The PDK used here is IHP SG13G2 with a modified .lib file: the timing, capacitance and power values were changed, while the .lef, .gds and wire RC files are unchanged. All results below are for the modified .lib, and differ from what the original PDK gives.

File: src/rtl/note_pkg.sv
// ---------------------------------------------------------------------------
// note_pkg
//   Shared definitions for the guitar note front end and the tone generator.
//   - NOTE_W and the note codes A..G (0..6)
//   - noteState_t : FSM state type (IDLE / SOUNDING), also used downstream
//   - encodeFrets : highest pressed fret wins, no fret gives the open note
// ---------------------------------------------------------------------------
package note_pkg;

   localparam int NOTE_W = 3;

   localparam logic [NOTE_W-1:0] NOTE_A = 3'd0;
   localparam logic [NOTE_W-1:0] NOTE_B = 3'd1;
   localparam logic [NOTE_W-1:0] NOTE_C = 3'd2;
   localparam logic [NOTE_W-1:0] NOTE_D = 3'd3;
   localparam logic [NOTE_W-1:0] NOTE_E = 3'd4;
   localparam logic [NOTE_W-1:0] NOTE_F = 3'd5;
   localparam logic [NOTE_W-1:0] NOTE_G = 3'd6;

   typedef enum logic {
      IDLE     = 1'b0,
      SOUNDING = 1'b1
   } noteState_t;

   // Ascending scan so the highest set index is the one left standing.
   function automatic logic [NOTE_W-1:0] encodeFrets(
      input logic [6:0]        frets,
      input logic [NOTE_W-1:0] openNote
   );
      logic [NOTE_W-1:0] code;
      code = openNote;
      for (int i = 0; i < 7; i++) begin
         if (frets[i]) begin
            code = NOTE_W'(i);
         end
      end
      return code;
   endfunction

endpackage

File: src/rtl/btn_debounce.sv
// ---------------------------------------------------------------------------
// btn_debounce
//   Two-flop synchroniser followed by a stability counter. The debounced
//   level only flips once the synchronised input has disagreed with it for
//   CYCLES consecutive clocks; any agreeing sample restarts the count.
// Parameters
//   CYCLES : consecutive disagreeing samples needed to accept a change (>=1)
// Ports
//   clk   in  system clock
//   rst_n in  asynchronous active-low reset
//   raw   in  raw asynchronous button input
//   level out debounced level
//   rise  out one-cycle pulse, registered with the 0->1 change of level
// ---------------------------------------------------------------------------
module btn_debounce #(
   parameter int CYCLES = 250_000
) (
   input  logic clk,
   input  logic rst_n,
   input  logic raw,
   output logic level,
   output logic rise
);

   localparam int CNT_W = $clog2(CYCLES + 1);
   localparam logic [CNT_W-1:0] CNT_LAST = CNT_W'(CYCLES - 1);

   logic             syncMeta;
   logic             syncOut;
   logic [CNT_W-1:0] stableCnt;

   always_ff @(posedge clk or negedge rst_n) begin
      if (!rst_n) begin
         syncMeta  <= 1'b0;
         syncOut   <= 1'b0;
         stableCnt <= '0;
         level     <= 1'b0;
         rise      <= 1'b0;
      end else begin
         syncMeta <= raw;
         syncOut  <= syncMeta;
         rise     <= 1'b0;
         if (syncOut == level) begin
            stableCnt <= '0;
         end else if (stableCnt == CNT_LAST) begin
            // This sample is the CYCLES-th disagreeing one: accept it.
            level     <= syncOut;
            rise      <= syncOut;
            stableCnt <= '0;
         end else begin
            stableCnt <= stableCnt + CNT_W'(1);
         end
      end
   end

endmodule

File: src/rtl/note_select_ctrl.sv
// ---------------------------------------------------------------------------
// note_select_ctrl
//   Player-input front end for the guitar tone generator. Debounces seven
//   fret buttons and a strum button; each strum latches the encoded fret as
//   a note code and opens the gate for SUSTAIN_CYCLES clocks.
// Build option
//   NOTE_LEGATO_EN : while sounding, a change of the encoded fret re-latches
//                    note_code and pulses note_trig without reloading the
//                    sustain time (hammer-on / pull-off).
// Parameters
//   DEBOUNCE_CYCLES : clocks a button must hold a new level (>=1)
//   SUSTAIN_CYCLES  : clocks note_gate stays high per strum (>=1)
//   OPEN_NOTE       : code latched when strummed with no fret pressed
// Ports
//   clk       in  system clock
//   rst_n     in  asynchronous active-low reset
//   fret_btn  in  raw fret buttons, bit i = note code i, 1 = pressed
//   strum_btn in  raw strum button, 1 = pressed
//   note_code out selected note code (registered)
//   note_gate out high while the note sounds
//   note_trig out one-cycle pulse on every new note latch
// ---------------------------------------------------------------------------
module note_select_ctrl
   import note_pkg::*;
#(
   parameter int                DEBOUNCE_CYCLES = 250_000,
   parameter int                SUSTAIN_CYCLES  = 25_000_000,
   parameter logic [NOTE_W-1:0] OPEN_NOTE       = NOTE_E
) (
   input  logic              clk,
   input  logic              rst_n,
   input  logic [6:0]        fret_btn,
   input  logic              strum_btn,
   output logic [NOTE_W-1:0] note_code,
   output logic              note_gate,
   output logic              note_trig
);

   localparam int SUS_W = $clog2(SUSTAIN_CYCLES + 1);
   localparam logic [SUS_W-1:0] SUS_LOAD = SUS_W'(SUSTAIN_CYCLES - 1);

   logic [6:0]        fretLevel;
   logic [6:0]        unusedFretRise;
   logic              unusedStrumLevel;
   logic              strumRise;
   logic [NOTE_W-1:0] fretEnc;

   noteState_t        state;
   noteState_t        stateNext;
   logic [SUS_W-1:0]  sustainCnt;
   logic [SUS_W-1:0]  sustainCntNext;
   logic [NOTE_W-1:0] codeReg;
   logic [NOTE_W-1:0] codeNext;
   logic              trigReg;
   logic              trigNext;
`ifdef NOTE_LEGATO_EN
   logic [NOTE_W-1:0] encPrev;
`endif

   // ---------------- input conditioning ----------------
   generate
      for (genvar gi = 0; gi < 7; gi++) begin : gFret
         btn_debounce #(.CYCLES(DEBOUNCE_CYCLES)) uFretDb (
            .clk   (clk),
            .rst_n (rst_n),
            .raw   (fret_btn[gi]),
            .level (fretLevel[gi]),
            .rise  (unusedFretRise[gi])
         );
      end
   endgenerate

   btn_debounce #(.CYCLES(DEBOUNCE_CYCLES)) uStrumDb (
      .clk   (clk),
      .rst_n (rst_n),
      .raw   (strum_btn),
      .level (unusedStrumLevel),
      .rise  (strumRise)
   );

   assign fretEnc = encodeFrets(fretLevel, OPEN_NOTE);

   // ---------------- state register ----------------
   always_ff @(posedge clk or negedge rst_n) begin
      if (!rst_n) begin
         state      <= IDLE;
         sustainCnt <= '0;
         codeReg    <= OPEN_NOTE;
         trigReg    <= 1'b0;
`ifdef NOTE_LEGATO_EN
         encPrev    <= OPEN_NOTE;
`endif
      end else begin
         state      <= stateNext;
         sustainCnt <= sustainCntNext;
         codeReg    <= codeNext;
         trigReg    <= trigNext;
`ifdef NOTE_LEGATO_EN
         encPrev    <= fretEnc;
`endif
      end
   end

   // ---------------- next-state logic ----------------
   // A strum takes priority over everything, including the expiry cycle,
   // so a re-strum on the last gate clock extends the note seamlessly.
   always_comb begin
      stateNext      = state;
      sustainCntNext = sustainCnt;
      codeNext       = codeReg;
      trigNext       = 1'b0;
      if (strumRise) begin
         stateNext      = SOUNDING;
         sustainCntNext = SUS_LOAD;
         codeNext       = fretEnc;
         trigNext       = 1'b1;
      end else if (state == SOUNDING) begin
         if (sustainCnt == '0) begin
            stateNext = IDLE;
         end else begin
            sustainCntNext = sustainCnt - SUS_W'(1);
`ifdef NOTE_LEGATO_EN
            if (fretEnc != encPrev) begin
               codeNext = fretEnc;
               trigNext = 1'b1;
            end
`endif
         end
      end
   end

   // ---------------- outputs ----------------
   // Gate decodes the state register directly, so an asynchronous reset
   // mutes the note without waiting for a clock.
   always_comb begin
      note_code = codeReg;
      note_trig = trigReg;
      note_gate = (state == SOUNDING);
   end

endmodule
File: config.mk
export PLATFORM = ihp-sg13g2
export DESIGN_NAME = note_select_ctrl
export DESIGN_NICKNAME = d
export VERILOG_FILES = /design/src/rtl/note_pkg.sv /design/src/rtl/btn_debounce.sv /design/src/rtl/note_select_ctrl.sv
export SDC_FILE = /design/constraint.sdc
export NUM_CORES = 1
export LEC_CHECK = 0
export BUFFER_PORTS_ARGS = -buffer_cell sg13g2_buf_1
export CAP_MARGIN = 20
export CORE_MARGIN = 22
export CORE_UTILIZATION = 45
export CTS_BUF_LIST = sg13g2_buf_8
export CTS_CLUSTER_SIZE = 6
export DETAILED_ROUTE_END_ITERATION = 8
export GPL_TIMING_DRIVEN = 0
export LIB_FILES = /design/modified/sg13g2_stdcell_typ_1p20V_25C.lib
export MAX_ROUTING_LAYER = Metal4
export SYNTH_ARGS = -nofsm -noshare
export SYNTH_HDL_FRONTEND = slang
export SYNTH_SLANG_ARGS = --single-unit
export TNS_END_PERCENT = 50
File: constraint.sdc
create_clock -name clk -period 2.8 [get_ports clk]
set_input_delay 0.14 -clock clk [delete_from_list [all_inputs] [get_ports clk]]
set_output_delay 0.14 -clock clk [all_outputs]
set_load 0.05 [all_outputs]
File: ihp-sg13g2_excerpts/config.mk
# Excerpt of ihp-sg13g2/config.mk
# A value set with ?= is a default, which the design's own settings replace.
export DONT_USE_CELLS += \
sg13g2_lgcp_1 \
sg13g2_sighold \
sg13g2_slgcp_1 \
sg13g2_dfrbp_2
export IO_PLACER_V ?= Metal2
export IO_PLACER_H ?= Metal3
export MIN_ROUTING_LAYER    ?= Metal2
export MAX_ROUTING_LAYER    ?= Metal5
File: ihp-sg13g2_excerpts/tech.lef
# Excerpt of ihp-sg13g2/lef/sg13g2_tech.lef
LAYER Metal1
  TYPE ROUTING ;
  DIRECTION HORIZONTAL ;
  PITCH 0.42 ;
  WIDTH 0.16 ;
END Metal1
LAYER Metal2
  TYPE ROUTING ;
  DIRECTION VERTICAL ;
  PITCH 0.48 ;
  WIDTH 0.20 ;
END Metal2
LAYER Metal3
  TYPE ROUTING ;
  DIRECTION HORIZONTAL ;
  PITCH 0.42 ;
  WIDTH 0.20 ;
END Metal3
LAYER Metal4
  TYPE ROUTING ;
  DIRECTION VERTICAL ;
  PITCH 0.48 ;
  WIDTH 0.20 ;
END Metal4
LAYER Metal5
  TYPE ROUTING ;
  DIRECTION HORIZONTAL ;
  PITCH 0.42 ;
  WIDTH 0.20 ;
END Metal5
# Excerpt of ihp-sg13g2/lef/sg13g2_stdcell.lef
SITE CoreSite
  CLASS CORE ;
  SIZE 0.48 BY 3.78 ;
END CoreSite
File: ihp-sg13g2_excerpts/setRC.tcl
# Excerpt of ihp-sg13g2/setRC.tcl
# Resistance in kohm and capacitance in pF, per um of wire. Final timing uses extracted values instead.
set_layer_rc -layer Metal2 -resistance 2.53519E-03 -capacitance 1.69121E-04
set_layer_rc -layer Metal3 -resistance 1.54329E-03 -capacitance 1.82832E-04
set_layer_rc -layer Metal4 -resistance 6.31424E-04 -capacitance 1.66454E-04
set_layer_rc -layer Metal5 -resistance 6.84051E-04 -capacitance 8.57431E-05
set_wire_rc -signal -resistance 2.07259E-03 -capacitance 1.73072E-04
set_wire_rc -clock -resistance 2.48603E-03 -capacitance 1.44812E-04
File: ihp-sg13g2_excerpts/modified/cells.lib
/* Modified .lib (not the original IHP SG13G2 values) */
/* Excerpt of the modified library that the flow read. It holds, for a selection of cell families,
   the type with the most total area after synthesis of run 1. Some cells of the worst setup path
   after synthesis of run 1 are included. Some of that path's arcs have their delay table, with only
   the index points near the path's slews and loads. Where several tables fit an arc's edges, the
   slowest sets its delay; tables that set no delay on this path are left out. The other tables are
   samples, cut to their first index points. Other cells, attributes and tables are omitted. */
/* /design/modified/sg13g2_stdcell_typ_1p20V_25C.lib (modified) */
library (sg13g2_stdcell_typ_1p20V_25C) {
  delay_model : table_lookup;
  capacitive_load_unit (1,pf);
  leakage_power_unit : "1pW";
  time_unit : "1ns";
  voltage_unit : "1V";
  nom_voltage : 1.2;
  power_lut_template (POWER_7x7ds1) {
    variable_1 : input_transition_time;
    variable_2 : total_output_net_capacitance;
  }
  lu_table_template (TIMING_DELAY_7x7ds1) {
    variable_1 : input_net_transition;
    variable_2 : total_output_net_capacitance;
  }
  power_lut_template (passive_POWER_7x1ds1) {
    variable_1 : input_transition_time;
  }
  cell (sg13g2_a21oi_1) {
    area : 9.072;
    cell_leakage_power : 84.713;
    pin (Y) {
      direction : "output";
      function : "!((A1*A2)+B1)";
      timing () {
        related_pin : "A1";
        timing_sense : negative_unate;
        timing_type : combinational;
        cell_rise (TIMING_DELAY_7x7ds1) {
          index_1 ("0.0186, 0.0966, 0.174");
          index_2 ("0.001, 0.0234, 0.039");
          values ( \
            "0.0342444, 0.130453, 0.196177", \
            "0.0530329, 0.154148, 0.220182", \
            "0.0633177, 0.17407, 0.240944" \
          );
        }
      }
    }
    pin (A1) {
      direction : "input";
      capacitance : 0.002381;
      rise_capacitance : 0.00235888;
      fall_capacitance : 0.00240312;
    }
    pin (A2) {
      direction : "input";
      capacitance : 0.0024091;
      rise_capacitance : 0.0024457;
      fall_capacitance : 0.0023725;
    }
    pin (B1) {
      direction : "input";
      capacitance : 0.00227385;
      rise_capacitance : 0.00232955;
      fall_capacitance : 0.00221815;
    }
  }
  cell (sg13g2_and3_1) {
    area : 12.7008;
    pin (X) {
      direction : "output";
      function : "(A*B*C)";
      timing () {
        related_pin : "C";
        timing_sense : positive_unate;
        timing_type : combinational;
        cell_rise (TIMING_DELAY_7x7ds1) {
          index_1 ("0.0966, 0.174");
          index_2 ("0.001, 0.0234, 0.039");
          values ( \
            "0.1122, 0.176809, 0.214216", \
            "0.129862, 0.195711, 0.233332" \
          );
        }
      }
    }
    pin (A) {
      direction : "input";
      capacitance : 0.00180036;
      rise_capacitance : 0.00179531;
      fall_capacitance : 0.00180541;
    }
    pin (B) {
      direction : "input";
      capacitance : 0.00178523;
      rise_capacitance : 0.00181514;
      fall_capacitance : 0.00175533;
    }
    pin (C) {
      direction : "input";
      capacitance : 0.00179096;
      rise_capacitance : 0.00182939;
      fall_capacitance : 0.00175253;
    }
  }
  cell (sg13g2_and4_1) {
    area : 14.5152;
    cell_leakage_power : 150.39;
    pin (X) {
      direction : "output";
      function : "(A*B*C*D)";
    }
    pin (A) {
      direction : "input";
      capacitance : 0.00168254;
      rise_capacitance : 0.00167304;
      fall_capacitance : 0.00169203;
    }
    pin (B) {
      direction : "input";
      capacitance : 0.00177201;
      rise_capacitance : 0.00179648;
      fall_capacitance : 0.00174753;
    }
    pin (C) {
      direction : "input";
      capacitance : 0.00176874;
      rise_capacitance : 0.00179983;
      fall_capacitance : 0.00173766;
    }
    pin (D) {
      direction : "input";
      capacitance : 0.0017744;
      rise_capacitance : 0.00181218;
      fall_capacitance : 0.0017366;
    }
  }
  cell (sg13g2_buf_1) {
    area : 7.2576;
    cell_leakage_power : 57.3648;
    pin (X) {
      direction : "output";
      function : "A";
    }
    pin (A) {
      direction : "input";
      capacitance : 0.0024671;
      rise_capacitance : 0.00249908;
      fall_capacitance : 0.00243511;
    }
  }
  cell (sg13g2_buf_4) {
    area : 14.5152;
    pin (X) {
      direction : "output";
      function : "A";
      timing () {
        related_pin : "A";
        timing_sense : positive_unate;
        timing_type : combinational;
        cell_fall (TIMING_DELAY_7x7ds1) {
          index_1 ("0.0186, 0.0966");
          index_2 ("0.001, 0.0936");
          values ( \
            "0.0643179, 0.130445", \
            "0.10284, 0.170007" \
          );
        }
      }
    }
    pin (A) {
      direction : "input";
      capacitance : 0.00403534;
      rise_capacitance : 0.00420653;
      fall_capacitance : 0.00386417;
    }
  }
  cell (sg13g2_buf_8) {
    area : 23.5872;
    pin (X) {
      direction : "output";
      function : "A";
      timing () {
        related_pin : "A";
        timing_sense : positive_unate;
        timing_type : combinational;
        cell_rise (TIMING_DELAY_7x7ds1) {
          index_1 ("0.0186, 0.0966");
          index_2 ("0.001, 0.1872");
          values ( \
            "0.0575465, 0.132572", \
            "0.0964889, 0.172726" \
          );
        }
      }
    }
    pin (A) {
      direction : "input";
      capacitance : 0.0093367;
      rise_capacitance : 0.00949265;
      fall_capacitance : 0.00918076;
    }
  }
  cell (sg13g2_dfrbpq_1) {
    area : 48.9888;
    cell_leakage_power : 331.835;
    pin (Q) {
      direction : "output";
      function : "IQ";
      timing () {
        related_pin : "CLK";
        timing_sense : non_unate;
        timing_type : rising_edge;
        cell_rise (TIMING_DELAY_7x7ds1) {
          index_1 ("0.0186, 0.0966, 0.174");
          index_2 ("0.001, 0.0234");
          values ( \
            "0.114108, 0.161736", \
            "0.141535, 0.189582", \
            "0.160273, 0.208232" \
          );
        }
      }
    }
    pin (CLK) {
      direction : "input";
      capacitance : 0.00240962;
      rise_capacitance : 0.00258333;
      fall_capacitance : 0.00220696;
      internal_power () {
        rise_power (passive_POWER_7x1ds1) {
          index_1 ("0.0186, 0.0966, 0.174");
          values ( \
            "0.0118201, 0.0114067, 0.011435" \
          );
        }
      }
    }
    pin (D) {
      direction : "input";
      capacitance : 0.00123507;
      rise_capacitance : 0.00122629;
      fall_capacitance : 0.00124386;
    }
    pin (RESET_B) {
      direction : "input";
      capacitance : 0.00442539;
      rise_capacitance : 0.00443403;
      fall_capacitance : 0.00441819;
    }
    ff (IQ,IQN) {
      clear : "RESET_B'";
      clocked_on : "CLK";
      next_state : "D";
    }
  }
  cell (sg13g2_inv_1) {
    area : 5.4432;
    cell_leakage_power : 45.9923;
    pin (Y) {
      direction : "output";
      function : "!(A)";
      timing () {
        related_pin : "A";
        timing_sense : negative_unate;
        timing_type : combinational;
        cell_rise (TIMING_DELAY_7x7ds1) {
          index_1 ("0.0186, 0.0966, 0.174");
          index_2 ("0.001, 0.0234");
          values ( \
            "0.0164518, 0.0679175", \
            "0.0318667, 0.101903", \
            "0.0395674, 0.128824" \
          );
        }
      }
    }
    pin (A) {
      direction : "input";
      capacitance : 0.00272408;
      rise_capacitance : 0.00277324;
      fall_capacitance : 0.00267492;
    }
  }
  cell (sg13g2_mux2_1) {
    area : 18.144;
    cell_leakage_power : 241.412;
    pin (X) {
      direction : "output";
      function : "(!S*A0)+(S*A1)";
      timing () {
        related_pin : "A0";
        timing_sense : positive_unate;
        timing_type : combinational;
        cell_rise (TIMING_DELAY_7x7ds1) {
          index_1 ("0.0186, 0.0966");
          index_2 ("0.001, 0.0234");
          values ( \
            "0.0521009, 0.0986729", \
            "0.0755211, 0.122313" \
          );
        }
      }
    }
    pin (A0) {
      direction : "input";
      capacitance : 0.00219663;
      rise_capacitance : 0.00223018;
      fall_capacitance : 0.00216308;
    }
    pin (A1) {
      direction : "input";
      capacitance : 0.00227884;
      rise_capacitance : 0.00231225;
      fall_capacitance : 0.00224543;
    }
    pin (S) {
      direction : "input";
      capacitance : 0.00398974;
      rise_capacitance : 0.00402631;
      fall_capacitance : 0.00395318;
    }
  }
  cell (sg13g2_nand3_1) {
    area : 9.072;
    cell_leakage_power : 85.4411;
    pin (Y) {
      direction : "output";
      function : "!(A*B*C)";
    }
    pin (A) {
      direction : "input";
      capacitance : 0.00293737;
      rise_capacitance : 0.00297405;
      fall_capacitance : 0.00290068;
    }
    pin (B) {
      direction : "input";
      capacitance : 0.00306968;
      rise_capacitance : 0.00317721;
      fall_capacitance : 0.00296215;
    }
    pin (C) {
      direction : "input";
      capacitance : 0.00303875;
      rise_capacitance : 0.00316226;
      fall_capacitance : 0.00291525;
    }
  }
  cell (sg13g2_nand4_1) {
    area : 10.8864;
    pin (Y) {
      direction : "output";
      function : "!(A*B*C*D)";
      timing () {
        related_pin : "B";
        timing_sense : negative_unate;
        timing_type : combinational;
        cell_fall (TIMING_DELAY_7x7ds1) {
          index_1 ("0.0186, 0.0966, 0.174");
          index_2 ("0.001, 0.0234, 0.039");
          values ( \
            "0.0591153, 0.206834, 0.308372", \
            "0.0805967, 0.233417, 0.335452", \
            "0.0958949, 0.258624, 0.361409" \
          );
        }
      }
    }
    pin (A) {
      direction : "input";
      capacitance : 0.00292845;
      rise_capacitance : 0.00296052;
      fall_capacitance : 0.00289637;
    }
    pin (B) {
      direction : "input";
      capacitance : 0.00307055;
      rise_capacitance : 0.00316912;
      fall_capacitance : 0.00297196;
    }
    pin (C) {
      direction : "input";
      capacitance : 0.00308965;
      rise_capacitance : 0.00320119;
      fall_capacitance : 0.00297811;
    }
    pin (D) {
      direction : "input";
      capacitance : 0.00305933;
      rise_capacitance : 0.0031837;
      fall_capacitance : 0.00293497;
    }
  }
  cell (sg13g2_nor2_1) {
    area : 7.2576;
    cell_leakage_power : 73.8019;
    pin (Y) {
      direction : "output";
      function : "!(A+B)";
      internal_power () {
        related_pin : "B";
        rise_power (POWER_7x7ds1) {
          index_1 ("0.0186, 0.0966");
          index_2 ("0.001, 0.0234, 0.039");
          values ( \
            "0.00302731, 0.00359354, 0.00359694", \
            "0.00291426, 0.00325026, 0.0032984" \
          );
        }
      }
    }
    pin (A) {
      direction : "input";
      capacitance : 0.00258458;
      rise_capacitance : 0.00256035;
      fall_capacitance : 0.0026088;
    }
    pin (B) {
      direction : "input";
      capacitance : 0.0024812;
      rise_capacitance : 0.00254385;
      fall_capacitance : 0.00241854;
    }
  }
  cell (sg13g2_nor4_2) {
    area : 21.7728;
    pin (Y) {
      direction : "output";
      function : "!(A+B+C+D)";
      timing () {
        related_pin : "B";
        timing_sense : negative_unate;
        timing_type : combinational;
        cell_rise (TIMING_DELAY_7x7ds1) {
          index_1 ("0.0186, 0.0966, 0.174");
          index_2 ("0.001, 0.0468, 0.078");
          values ( \
            "0.0798015, 0.285907, 0.424292", \
            "0.098829, 0.305931, 0.444593", \
            "0.111213, 0.321856, 0.460812" \
          );
        }
      }
    }
    pin (A) {
      direction : "input";
      capacitance : 0.00489505;
      rise_capacitance : 0.0048385;
      fall_capacitance : 0.00495159;
    }
    pin (B) {
      direction : "input";
      capacitance : 0.00485959;
      rise_capacitance : 0.00484484;
      fall_capacitance : 0.00487432;
    }
    pin (C) {
      direction : "input";
      capacitance : 0.00482125;
      rise_capacitance : 0.00484513;
      fall_capacitance : 0.00479737;
    }
    pin (D) {
      direction : "input";
      capacitance : 0.00470387;
      rise_capacitance : 0.00486088;
      fall_capacitance : 0.00454687;
    }
  }
  cell (sg13g2_o21ai_1) {
    area : 9.072;
    cell_leakage_power : 64.5864;
    pin (Y) {
      direction : "output";
      function : "!((A1+A2)*B1)";
      timing () {
        related_pin : "A1";
        timing_sense : negative_unate;
        timing_type : combinational;
        cell_rise (TIMING_DELAY_7x7ds1) {
          index_1 ("0.0186, 0.0966");
          index_2 ("0.001, 0.0234");
          values ( \
            "0.0701836, 0.234808", \
            "0.100116, 0.268834" \
          );
        }
      }
    }
    pin (A1) {
      direction : "input";
      capacitance : 0.00246123;
      rise_capacitance : 0.00252885;
      fall_capacitance : 0.00239361;
    }
    pin (A2) {
      direction : "input";
      capacitance : 0.00243864;
      rise_capacitance : 0.0025751;
      fall_capacitance : 0.00230217;
    }
    pin (B1) {
      direction : "input";
      capacitance : 0.00234303;
      rise_capacitance : 0.00240872;
      fall_capacitance : 0.00227734;
    }
  }
  cell (sg13g2_or2_1) {
    area : 9.072;
    cell_leakage_power : 58.5964;
    pin (X) {
      direction : "output";
      function : "(A+B)";
      timing () {
        related_pin : "A";
        timing_sense : positive_unate;
        timing_type : combinational;
        cell_rise (TIMING_DELAY_7x7ds1) {
          index_1 ("0.0186, 0.0966");
          index_2 ("0.001, 0.0234, 0.039");
          values ( \
            "0.0462207, 0.10032, 0.135935", \
            "0.0766949, 0.131223, 0.166881" \
          );
        }
      }
    }
    pin (A) {
      direction : "input";
      capacitance : 0.00212313;
      rise_capacitance : 0.002115;
      fall_capacitance : 0.00213124;
    }
    pin (B) {
      direction : "input";
      capacitance : 0.00197552;
      rise_capacitance : 0.00202011;
      fall_capacitance : 0.00193093;
    }
  }
  cell (sg13g2_xnor2_1) {
    area : 14.5152;
    cell_leakage_power : 175.29;
    pin (Y) {
      direction : "output";
      function : "!(A^B)";
      timing () {
        related_pin : "B";
        timing_sense : positive_unate;
        timing_type : combinational;
        when : "A";
        cell_fall (TIMING_DELAY_7x7ds1) {
          index_1 ("0.0186, 0.0966");
          index_2 ("0.001, 0.0234, 0.039");
          values ( \
            "0.0719399, 0.16319, 0.226812", \
            "0.103958, 0.197621, 0.261463" \
          );
        }
      }
      internal_power () {
        related_pin : "B";
        rise_power (POWER_7x7ds1) {
          index_1 ("0.0186, 0.0966, 0.174");
          index_2 ("0.001, 0.0234, 0.039");
          values ( \
            "0.0101024, 0.0100604, 0.00983124", \
            "0.00967419, 0.0098744, 0.00982575", \
            "0.00968127, 0.00989211, 0.00982227" \
          );
        }
      }
    }
    pin (A) {
      direction : "input";
      capacitance : 0.00528448;
      rise_capacitance : 0.00531568;
      fall_capacitance : 0.00525328;
    }
    pin (B) {
      direction : "input";
      capacitance : 0.00478301;
      rise_capacitance : 0.00480303;
      fall_capacitance : 0.00476299;
    }
  }
}
Results with the modified .lib:
# Yosys cells after proc, flatten, opt, wreduce, memory -nomap -nowiden
# Cells that the tools add are included.
# op_classes
add_sub_neg,9
n_mul,0
div_mod_pow,0
n_lt_le_gt_ge,0
n_eq_ne,17
shifts,0
mux,32
bitwise_logic,8
reduce_logical,11
# op_table
operator,n
18-bit two-way mux,16
"18-bit by 1-bit adder with 18-bit output, second input constant",8
"18-bit == test, second input constant",8
25-bit two-way mux,3
25-bit zero test,1
"25-bit by 1-bit subtractor with 25-bit output, second input constant",1
3-bit two-way mux,7
2-bit AND reduction,9
1-bit == test,8
1-bit NOT,8
1-bit two-way mux,6
"2-bit by 1-bit inequality test with 1-bit output, second input constant",1
2-bit nonzero test,1
# totals
ff_bits,199
latchBits,0
ram_bits,0
romBits,0
inputBits,10
out_inout_bits,5
elab_cells,114
n_memories,0

# Longest topological paths before layout
# Gate-level depths: netlist of run 1.
# logic_depth
ltp_word,7
depth_mapped,8
mapped_depth_nobuf,6

# By module
# Synthesis of run 1 repeated with hierarchy kept, for this count alone.
# unflattened
cells_unflattened,1004
area_unflattened_um2,18067.8
# modules_own_cells
module,n_inst,cells_per_inst,area_per_inst_um2,seq_area_each_um2
btn_debounce,8,105,1914.2,1077.8
note_select_ctrl,1,164,2754.3,1469.7

# Worst setup path after synthesis of run 1
# Ideal clock, no wire load.
# synth_path
path_kind,register to register
startpoint,register gFret[0].uFretDb.stableCnt[0]
endpoint,register gFret[0].uFretDb.stableCnt[17]
setup_ns,0.085
arrival_time_ns,0.967
required_time_ns,2.715
path_slack_ns,1.748
stages_incl_launch_ff,9
path_buffers,2
synth_period_minus_slack_ns,1.052
path_cell_list,dfrbpq_1 -> nand4_1 -> buf_4 -> nor4_2 -> and3_1 -> buf_8 -> nand4_1 -> xnor2_1 -> nor2_2
# synth_between
elab_chain_cells,3
elab_cells_between_ends,4
classes_between,1 x add/sub; 1 x eq/ne; 2 x mux
# synth_rtl
element,line_no,source
from (decl),btn_debounce.sv:30,logic [CNT_W-1:0] stableCnt;
from (signal assigned),btn_debounce.sv:51,stableCnt <= stableCnt + CNT_W'(1);
18-bit by 1-bit adder with 18-bit output or 18-bit == test (tied branches),"btn_debounce.sv:51, btn_debounce.sv:45",
18-bit two-way mux (*),btn_debounce.sv:45,end else if (stableCnt == CNT_LAST) begin
18-bit two-way mux (*),btn_debounce.sv:43,if (syncOut == level) begin
# Every way passes the cells marked *; elsewhere a longest branch is shown, timed or not.
# A chain may end at the register's enable or synchronous reset.

# Worst setup path after layout of run 1
# Ends and elaborated chain as after synthesis.

# Use of the excerpt's cells after synthesis of run 1
# synth_cells_by_type
cell_type,n,area_um2
dfrbpq_1,199,9748.8
xnor2_1,90,1306.4
nor2_1,177,1284.6
nand3_1,57,517.1
nand4_1,27,293.9
inv_1,44,239.5
buf_1,25,181.4
mux2_1,7,127.0
o21ai_1,13,117.9
or2_1,13,117.9
and4_1,8,116.1
nor4_2,5,108.9
and3_1,8,101.6
a21oi_1,10,90.7
buf_4,6,87.1
buf_8,2,47.2
other types (15),215,2309.7
all cells,906,16795.9

# Worst setup path after synthesis of run 1, arc by arc
# Ideal clock, no wire load.
# synth_path_start
path_kind,register to register
launch_clock_arrival_ns,0.0000
# synth_path_arcs
cell_type,pins,edges,in_slew_ns,load_cap_pF,cell_delay_ns
dfrbpq_1,CLK->Q,rise->rise,0.0000,0.0169,0.1412
nand4_1,B->Y,rise->fall,0.0570,0.0039,0.0889
buf_4,A->X,fall->fall,0.0704,0.0199,0.1035
nor4_2,B->Y,fall->rise,0.0327,0.0193,0.1656
and3_1,C->X,rise->rise,0.1668,0.0095,0.1531
buf_8,A->X,rise->rise,0.0496,0.0143,0.0784
nand4_1,D->Y,rise->fall,0.0229,0.0048,0.0949
xnor2_1,B->Y,fall->fall,0.0789,0.0046,0.1118
nor2_2,B->Y,fall->rise,0.0494,0.0012,0.0299
# synth_path_end
arrival_time_ns,0.9674
required_time_ns,2.7150
path_slack_ns,1.7476

Results with the modified .lib:
==> results.yml, run 1 <==
synth:
  synth_area_per_cell_um2: 18.5
  syn_area_um2: 16800
  synth.largest_area_cell: "dfrbpq_1"
  ys_seq_area_frac: 0.580
  synth-seq-cells: 199
  syn_inst: 906
  synth.top_cell.area_share: 0.580
  yosysWarnings: 1
  syn_nets: 916
  synthTopCellsByArea: "dfrbpq_1 58%, xnor2_1 7.8%, nor2_1 7.6%"
  ys_types: 31
worst_setup_path:
  cp_common_cell: "nand4_1"
  crit_start: "gFret[0].uFretDb.stableCnt[0]"
  cp_slowest_cell: "nor4_2"
  crit_family: "simple AND/OR/NAND/NOR gates"
  critPathKind: "reg -> reg"
  r2r-start: "gFret[0].uFretDb.stableCnt[0]"
  path_cells: "nand4_1 > buf_4 > nor4_2 > and3_1 > buf_8 > nand4_1 > xnor2_1 > nor2_2"
  critPathRequiredTime_ns: 3.04
  path_buf_inv: 2
  critPathLaunchType: "register"
  max_stage_delay_ns: 0.20
  cp-end-kind: "register"
  cp.arrival_ns: 1.42
  crit_fanout: 6
timing:
  whs_ns: 0.140
  finalHoldViolations: 0
  finalWorstSetupSlack_ns: 1.62
  setup_violations: 0
  slew_viol_final: 0
  max_freq_mhz: 847
  slew-limit-headroom: 0.895
  skew_ns: 0.00740
  fin_crit_sh: 0.422
  drv_fanout: 1
  rsz0062_at_grt: "false"
  worst_slew_pin_slew_ns: 0.263
  min_period_ns: 1.18
layout:
  final_common_cell: "dfrbpq_1"
  fin_cells: 1031
  area_delta_synth_final_pct: 10.5
  fin_nets: 1036
  num-fill-cells: 2069
  final_cell_mix: "199 x dfrbpq_1, 177 x nor2_1, 90 x xnor2_1"
  antennaDiodeCount: 0
  drive_gt1_frac: 0.0766
  final_area_um2: 18600
clock_tree:
  ctsResizeCount: 0
  clk_pin_slew_ns: 0.03
  hold_buffers: 8
  cts_setup_buffers: 0
  htreeDepth: 5
  clockBufferDepth: 3
  cts_root_buf: "buf_8"
  clk_latency_ns: 0.32
  cts_tree: "built"
  clock_sinks: 199
  cts_made_buffers: 49
power_and_ir_drop:
  p_leak_nw: 755
  p_per_area_nw_per_um2: 371
  peakVddDrop_uv: 14900
  total_power_mw: 6.88
grt:
  grt_first_pass_wirelength_um: 37700
  gr-total-overflow: 0
  grt_usage: 0.0766
  grt_pass1_vias: 6531
  grt_max_degree: 17
  antenna_found_initial: 0
floorplanning:
  core.rowCount: 50
  tapCellCount: 0
  fp.dieArea_um2: 56300
  pin_count: 15
  die_x_um: 237
  coreArea_um2: 36500
  start_util: 0.461
  die_h_um: 237
placed_design:
  placed_cells: 967
  portBuffers: 14
  dp_hpwl_um: 15600
  dpl_worst_slack_ns: 1.48
  place_congestion: 0.573
  placed_area_um2: 17200
routing:
  final_antenna_net_count: 0
  drtIter0Drc: 190
  vias_per_cell: 5.94
  wire_per_inst_um: 21.4
  wl_um: 22100
  drtPass1Iterations: 6
  via_count: 6129
  drc: 0
flow_run:
  drv_cap: 0
run_status:
  status: "finished, violations left"
  violations: "max-fanout violations"
min_path:
  min_path_type: "reg -> reg"
  hp-start: "gFret[5].uFretDb.syncMeta"
## registers in the layout, indices dropped and copies added, names as in the netlist
register	cells
note_code	3
gFret.uFretDb.stableCnt	126
note_trig	1
gFret.uFretDb.syncMeta	7
gFret.uFretDb.syncOut	7
uStrumDb.syncOut	1
sustainCnt	25
uStrumDb.stableCnt	18
note_gate	1
uStrumDb.rise	1
gFret.uFretDb.level	7
uStrumDb.syncMeta	1
uStrumDb.level	1
## worst paths after layout
path	end	slack [ns]	depth (start not counted)
max	gFret[0].uFretDb.stableCnt[17]	1.62	8
max reg2reg	gFret[0].uFretDb.stableCnt[17]	1.62	8
max in group asynchronous	gFret[3].uFretDb.stableCnt[15]	1.85	5
min reg2reg	gFret[5].uFretDb.syncOut	0.14	0
min in group asynchronous	uStrumDb.level	0.34	3
min	gFret[5].uFretDb.syncOut	0.14	0
## routing by layer
metal / wire [um] / GRT usage / up-vias
Metal1: - / - / 3377
Metal2: 12200 / 0.137 / 2706
Metal3: 9730 / 0.0890 / 46
Metal4: 142 / 0 / 0
Metal5: 0 / - / -
## cell families after synthesis
group                  Yosys count  share of synthesized area
flip-flops                     199                      0.580
multiplexers                     7                    0.00756
buffers and inverters           85                     0.0374
AO/OA/AOI/OAI                   28                     0.0161
AND/OR/NAND/NOR                437                      0.229
XOR/XNOR                       150                      0.130
## through the flow
stage | setup TNS, ns | utilization
after CTS | 0 | 0.509
after global routing | 0 | 0.509
after global placement | -349.99 | 0.463
final | 0 | 0.509
after floorplan | 0 | -
after detailed placement | 0 | 0.473
## cell usage after synthesis
cell type	n
buf_8	2
or3_1	2
and3_1	8
nor2_2	3
nand2_1	65
nand3b_1	4
or4_1	2
nor2b_1	4
nand2b_1	7
a21o_1	4
and4_1	8
a21oi_1	10
nor4_1	29
inv_1	44
buf_1	25
o21ai_1	13
xor2_1	60
nor3_2	6
a22oi_1	1
nor3_1	14
nor2_1	177
or2_1	13
mux2_1	7
xnor2_1	90
nor4_2	5
buf_4	6
dfrbpq_1	199
buf_2	8
nand4_1	27
and2_1	6
nand3_1	57
## report_power, final
part	internal (mW)	switching, mW
Combinational	0.0544	0.0663
Clock	1.84	0.747
Sequential	4.15	0.0214
Total	6.05	0.835
## area by class of cell
type,instances,area [um^2],share of cell area
Clock inverter,7,38.1,0.00205
Inverter,44,240,0.0129
Clock buffer,49,1160,0.0623
Timing Repair Buffer,69,573,0.0309
Buffer,41,388,0.0209
Multi-Input combinational cell,622,6420,0.346
Sequential cell,199,9750,0.525
No activity file was read; power rests on OpenSTA's default activity.
==> run 2, diff against run 1 <==
--- a/config.mk
+++ b/config.mk
@@ -15,6 +15,7 @@
 export GPL_TIMING_DRIVEN = 0
 export LIB_FILES = /design/modified/sg13g2_stdcell_typ_1p20V_25C.lib
 export MAX_ROUTING_LAYER = Metal4
+export PLACE_DENSITY = 0.65
 export SYNTH_ARGS = -nofsm -noshare
 export SYNTH_HDL_FRONTEND = slang
 export SYNTH_SLANG_ARGS = --single-unit
==> constraint.sdc (replaced) <==
create_clock -name clk -period 1 [get_ports clk]
set_input_delay 0.05 -clock clk [delete_from_list [all_inputs] [get_ports clk]]
set_output_delay 0.05 -clock clk [all_outputs]
set_load 0.05 [all_outputs]
Results with the modified .lib:
==> results.yml, run 2 (same netlist as run 1, synthesis figures left out) <==
run_status:
  status: "finished, violations left"
  violations: "max-fanout violations"
min_path:
  min_path_type: "reg -> reg"
  hp-start: "gFret[6].uFretDb.syncMeta"
  min_delay_path_depth: 0
  hold_end: "gFret[6].uFretDb.syncOut"
worst_setup_path:
  max_stage_delay_ns: 0.16
  cp.arrival_ns: 1.22
  critPathRequiredTime_ns: 1.23
  critPathKind: "reg -> reg"
  cp-end-kind: "register"
  cp_slowest_cell: "nor4_2"
  r2r_slack_ns: 0.01
  path_buf_inv: 2
  r2r-start: "sustainCnt[16]"
  critPathLaunchType: "register"
  crit_family: "simple AND/OR/NAND/NOR gates"
  r2r-end: "sustainCnt[23]"
  path_cells: "nor4_2 > nand3b_1 > buf_2 > nor4_2 > nand3b_1 > buf_1 > nand2_1 > a21oi_1"
  rr_worst_depth: 8
  crit_fanout: 4
layout:
  area_delta_synth_final_pct: 13.2
  fin_nets: 1075
  final_common_cell: "nor2_1"
  largest_reg_flops: 126
  final_cell_mix: "177 x nor2_1, 173 x dfrbpq_1, 119 x buf_1"
  regMostFlops: "gFret.uFretDb.stableCnt"
  drive_gt1_frac: 0.119
  final_area_um2: 19000
  reg_top3: "gFret.uFretDb.stableCnt: 126 flops, sustainCnt: 25 flops, uStrumDb.stableCnt: 18 flops"
  antennaDiodeCount: 0
routing:
  drtIter0Drc: 231
  wl_um: 23200
  final_antenna_net_count: 0
  via_count: 6301
  vias_per_cell: 5.89
  wire_per_inst_um: 21.7
  drc: 0
  drtPass1Iterations: 4
timing:
  finalHoldViolations: 0
  slew_viol_final: 0
  setup_violations: 0
  finalWorstSetupSlack_ns: 0.0131
  min_period_ns: 0.987
  rsz0062_at_grt: "true"
  slew-limit-headroom: 0.894
  worst_slew_pin_slew_ns: 0.266
  drv_fanout: 1
  skew_ns: 0.00439
  fin_crit_sh: 0.987
  max_freq_mhz: 1010
  whs_ns: 0.139
placed_design:
  place_congestion: 0.573
  dpl_worst_slack_ns: -0.147
  portBuffers: 14
  dp_hpwl_um: 15900
  placed_area_um2: 17200
floorplanning:
  die_x_um: 237
  pin_count: 15
  core.rowCount: 50
  start_util: 0.461
  die_h_um: 237
  fp.dieArea_um2: 56300
  tapCellCount: 0
  coreArea_um2: 36500
clock_tree:
  cts_tree: "built"
  clockBufferDepth: 3
  cts_made_buffers: 49
  htreeDepth: 5
  cts_root_buf: "buf_8"
  clock_sinks: 199
  clk_latency_ns: 0.32
  clk_pin_slew_ns: 0.03
flow_run:
  drv_cap: 0
power_and_ir_drop:
  power.internal_mw: 17.0
  peakVddDrop_uv: 14900
  total_power_mw: 19.3
  combPwrFrac: 0.018
  clock_power_share: 0.375
  pwr-share-seq: 0.606
  swShare: 0.122
  p_per_area_nw_per_um2: 1020
  p_switching_mw: 2.35
  p_leak_nw: 745
grt:
  grt_pass1_vias: 6767
  grt_usage: 0.0790
  grt_max_degree: 17
  gr-total-overflow: 0
  grt_first_pass_wirelength_um: 39100
  antenna_found_initial: 0
==> run 2: changes by cell type in the layout (fill, tap and decap cells not counted), sizes merged <==
| cell | change |
|---|---|
| buf | +39 |
==> run 2: cell type report <==
class                      instances  area (um^2)
clock inverter                     7         38.1
clock buffer                      49         1160
inverter                          44          240
multi-input combinational        622         6500
sequential                       199         9800
timing repair buffer             118         1000
fill                            2016        17500
buffer                            31          276
==> run 2: power groups by stage <==
stage | sequential, mW | combinational [mW] | clock [mW]
finish | 11.7 | 0.353 | 7.25
global route | 11.7 | 0.396 | 7.71
CTS | 11.7 | 0.352 | 7.38
detailed placement | 11.8 | 0.324 | 0
global placement | 11.9 | 0.259 | 0
floorplan | 11.8 | 0.131 | 0
==> run 2: worst reg2reg max path, delay by kind of cell, from the launching register on <==
kind	cells	stage delay [ns]
DFF	1	0.14
and+or+nand+nor	5	0.52
buffers and inverters	2	0.20
AOI/OAI and AO/OA	1	0.04
==> run 2: worst max path at each step <==
stage | startpoint | endpoint | cells past startpoint
after detailed placement | gFret[3].uFretDb.stableCnt[0] | gFret[3].uFretDb.stableCnt[17] | 8
after global placement | rst_n | gFret[1].uFretDb.stableCnt[15] | 1
after global routing | sustainCnt[17] | sustainCnt[24] | 7
final | sustainCnt[16] | sustainCnt[23] | 8
after floorplan | gFret[4].uFretDb.stableCnt[1] | gFret[4].uFretDb.stableCnt[17] | 8
after CTS | gFret[5].uFretDb.stableCnt[1] | gFret[5].uFretDb.stableCnt[17] | 7
==> run 2: routing by layer <==
| layer | share of wire | vias up | wire length [um] | GRT usage |
|---|---|---|---|---|
| Metal5 | 0 | - | 0 | - |
| Metal4 | 0.0087 | 0 | 202 | 0 |
| Metal3 | 0.45 | 40 | 10400 | 0.0955 |
| Metal2 | 0.54 | 2804 | 12600 | 0.137 |
| Metal1 | - | 3457 | - | - |
==> run 2: metrics by stage <==
step	TNS (ns)	cells	util
3_5_place_dp	-4.04	968	0.473
3_3_place_gp	-684.38	920	0.463
6_report	0	1070	0.521
5_1_grt	-0.725	1070	0.521
2_1_floorplan	-0.00493	906	-
4_1_cts	-0.00157	1051	0.514
==> run 2: timing repair <==
action | 4_1_cts | 5_1_grt
pin swaps | 25 | 52
setup endpoints to repair | 44 | 77
hold buffers | 8 | 0
setup buffers | 20 | 28
hold endpoints to repair | 8 | 0
gates resized for setup | 13 | 39
==> run 3, diff against run 2 <==
--- a/config.mk
+++ b/config.mk
@@ -15,7 +15,6 @@
 export GPL_TIMING_DRIVEN = 0
 export LIB_FILES = /design/modified/sg13g2_stdcell_typ_1p20V_25C.lib
 export MAX_ROUTING_LAYER = Metal4
-export PLACE_DENSITY = 0.65
 export SYNTH_ARGS = -nofsm -noshare
 export SYNTH_HDL_FRONTEND = slang
 export SYNTH_SLANG_ARGS = --single-unit
==> constraint.sdc (replaced) <==
create_clock -name clk -period 1.2 [get_ports clk]
set_input_delay 0.06 -clock clk [delete_from_list [all_inputs] [get_ports clk]]
set_output_delay 0.06 -clock clk [all_outputs]
set_load 0.05 [all_outputs]
Results with the modified .lib:
==> results.yml, run 3 (same netlist as run 1, synthesis figures left out) <==
routing:
  wire_per_inst_um: 21.3
  final_antenna_net_count: 0
  wl_metal4_um: 137
  metal2_length_um: 12500
  metal3_length_um: 9760
  wl_um: 22400
  drtIter0Drc: 208
  drtPass1Iterations: 4
  drc: 0
  via_count: 6195
  vias_per_cell: 5.91
placed_design:
  placed_cells: 967
  dp_hpwl_um: 15600
  placed_area_um2: 17200
  portBuffers: 14
  place_congestion: 0.573
grt:
  grt_max_degree: 17
  grt_first_pass_wirelength_um: 37700
  gr-total-overflow: 0
  grt_usage: 0.0766
  antenna_found_initial: 0
  grt_pass1_vias: 6532
power_and_ir_drop:
  peakVddDrop_uv: 34700
  p_leak_nw: 749
  total_power_mw: 16.1
  p_per_area_nw_per_um2: 858
timing:
  rsz0062_at_grt: "true"
  slew-limit-headroom: 0.896
  slew_viol_final: 0
  min_period_ns: 1.12
  setup_violations: 0
  worst_slew_pin_slew_ns: 0.262
  fin_crit_sh: 0.935
  finalHoldViolations: 0
  drv_fanout: 1
  max_freq_mhz: 891
  skew_ns: 0.00762
worst_setup_path:
  cp_slowest_cell: "and4_1"
  path_cells: "nand4_1 > buf_4 > nor3_2 > and4_1 > buf_2 > nand4_1 > xnor2_1 > nor2_1"
  critPathKind: "reg -> reg"
  crit_family: "simple AND/OR/NAND/NOR gates"
  crit_fanout: 7
  critPathRequiredTime_ns: 1.43
  cp-end-kind: "register"
  path_buf_inv: 2
  critPathLaunchType: "register"
  max_stage_delay_ns: 0.17
  cp.arrival_ns: 1.36
  cp_common_cell: "nand4_1"
layout:
  regMostFlops: "gFret.uFretDb.stableCnt"
  final_common_cell: "dfrbpq_1"
  fin_nets: 1053
  postLayoutCoreUtil: 0.513
  area_delta_synth_final_pct: 11.4
  largest_reg_flops: 126
  final_cell_mix: "199 x dfrbpq_1, 177 x nor2_1, 102 x buf_1"
  fin_cells: 1048
  final_area_um2: 18700
  reg_top3: "gFret.uFretDb.stableCnt: 126 flops, sustainCnt: 25 flops, uStrumDb.stableCnt: 18 flops"
  drive_gt1_frac: 0.0773
  antennaDiodeCount: 0
clock_tree:
  cts_root_buf: "buf_8"
  clk_pin_slew_ns: 0.03
  clockBufferDepth: 3
  htreeDepth: 5
  clk_latency_ns: 0.32
  cts_made_buffers: 49
  cts_tree: "built"
  clock_sinks: 199
run_status:
  violations: "max-fanout violations"
  status: "finished, violations left"
floorplanning:
  tapCellCount: 0
  fp.dieArea_um2: 56300
  pin_count: 15
  core.rowCount: 50
  coreArea_um2: 36500
  start_util: 0.461
  die_h_um: 237
  die_x_um: 237
min_path:
  min_path_type: "reg -> reg"
flow_run:
  drv_cap: 0
run 3: layout make-up:
| class | count | area, um^2 |
|---|---|---|
| fillers | 2067 | 17800 |
| plain buffers | 41 | 388 |
| repair buffers | 86 | 713 |
| clock buffers | 49 | 1160 |
| clock inverters | 7 | 38.1 |
| flip-flops and latches | 199 | 9750 |
| inverters | 44 | 240 |
| multi-input cells | 622 | 6430 |
run 3: metal layers:
layer | part of all wire | GRT usage | vias to the layer above
Metal1 | - | - | 3413
Metal2 | 0.56 | 0.137 | 2744
Metal3 | 0.44 | 0.0890 | 38
Metal4 | 0.0061 | 0 | 0
Metal5 | 0 | - | -
run 3: through the flow:
stage          hold slack [ns]  setup TNS, ns  setup WS [ns]
2_1_floorplan           0.0835              0          0.148
3_3_place_gp             0.133        -652.47          -3.35
3_5_place_dp             0.134         -0.277        -0.0352
4_1_cts                  0.139              0         0.0166
5_1_grt                  0.143        -0.0180       -0.00904
6_report                 0.140              0         0.0780
run 3: worst paths after layout:
kind	depth (start not counted)	slack (ns)	end	startpoint
setup / recovery	8	0.08	gFret[1].uFretDb.stableCnt[17]	gFret[1].uFretDb.stableCnt[1]
hold / removal	0	0.14	gFret[5].uFretDb.syncOut	gFret[5].uFretDb.syncMeta
setup reg to reg	8	0.08	gFret[1].uFretDb.stableCnt[17]	gFret[1].uFretDb.stableCnt[1]
hold reg to reg	0	0.14	gFret[5].uFretDb.syncOut	gFret[5].uFretDb.syncMeta
max in group asynchronous	5	0.33	gFret[3].uFretDb.stableCnt[15]	rst_n
min in group asynchronous	3	0.26	uStrumDb.level	rst_n
run 3: power breakdown:
| group | internal, mW | total [mW] | switching, mW |
|---|---|---|---|
| logic | 0.127 | 0.281 | 0.154 |
| registers | 9.69 | 9.74 | 0.0500 |
| clock network | 4.29 | 6.04 | 1.75 |
run 3: timing repair:
item                                    CTS  global route
pin swaps                                 1             8
endpoints found under the setup margin    1            15
gates resized for setup                   0             1
hold buffers                              8             0
setup buffers                             0            17
hold endpoints to repair                  8             0
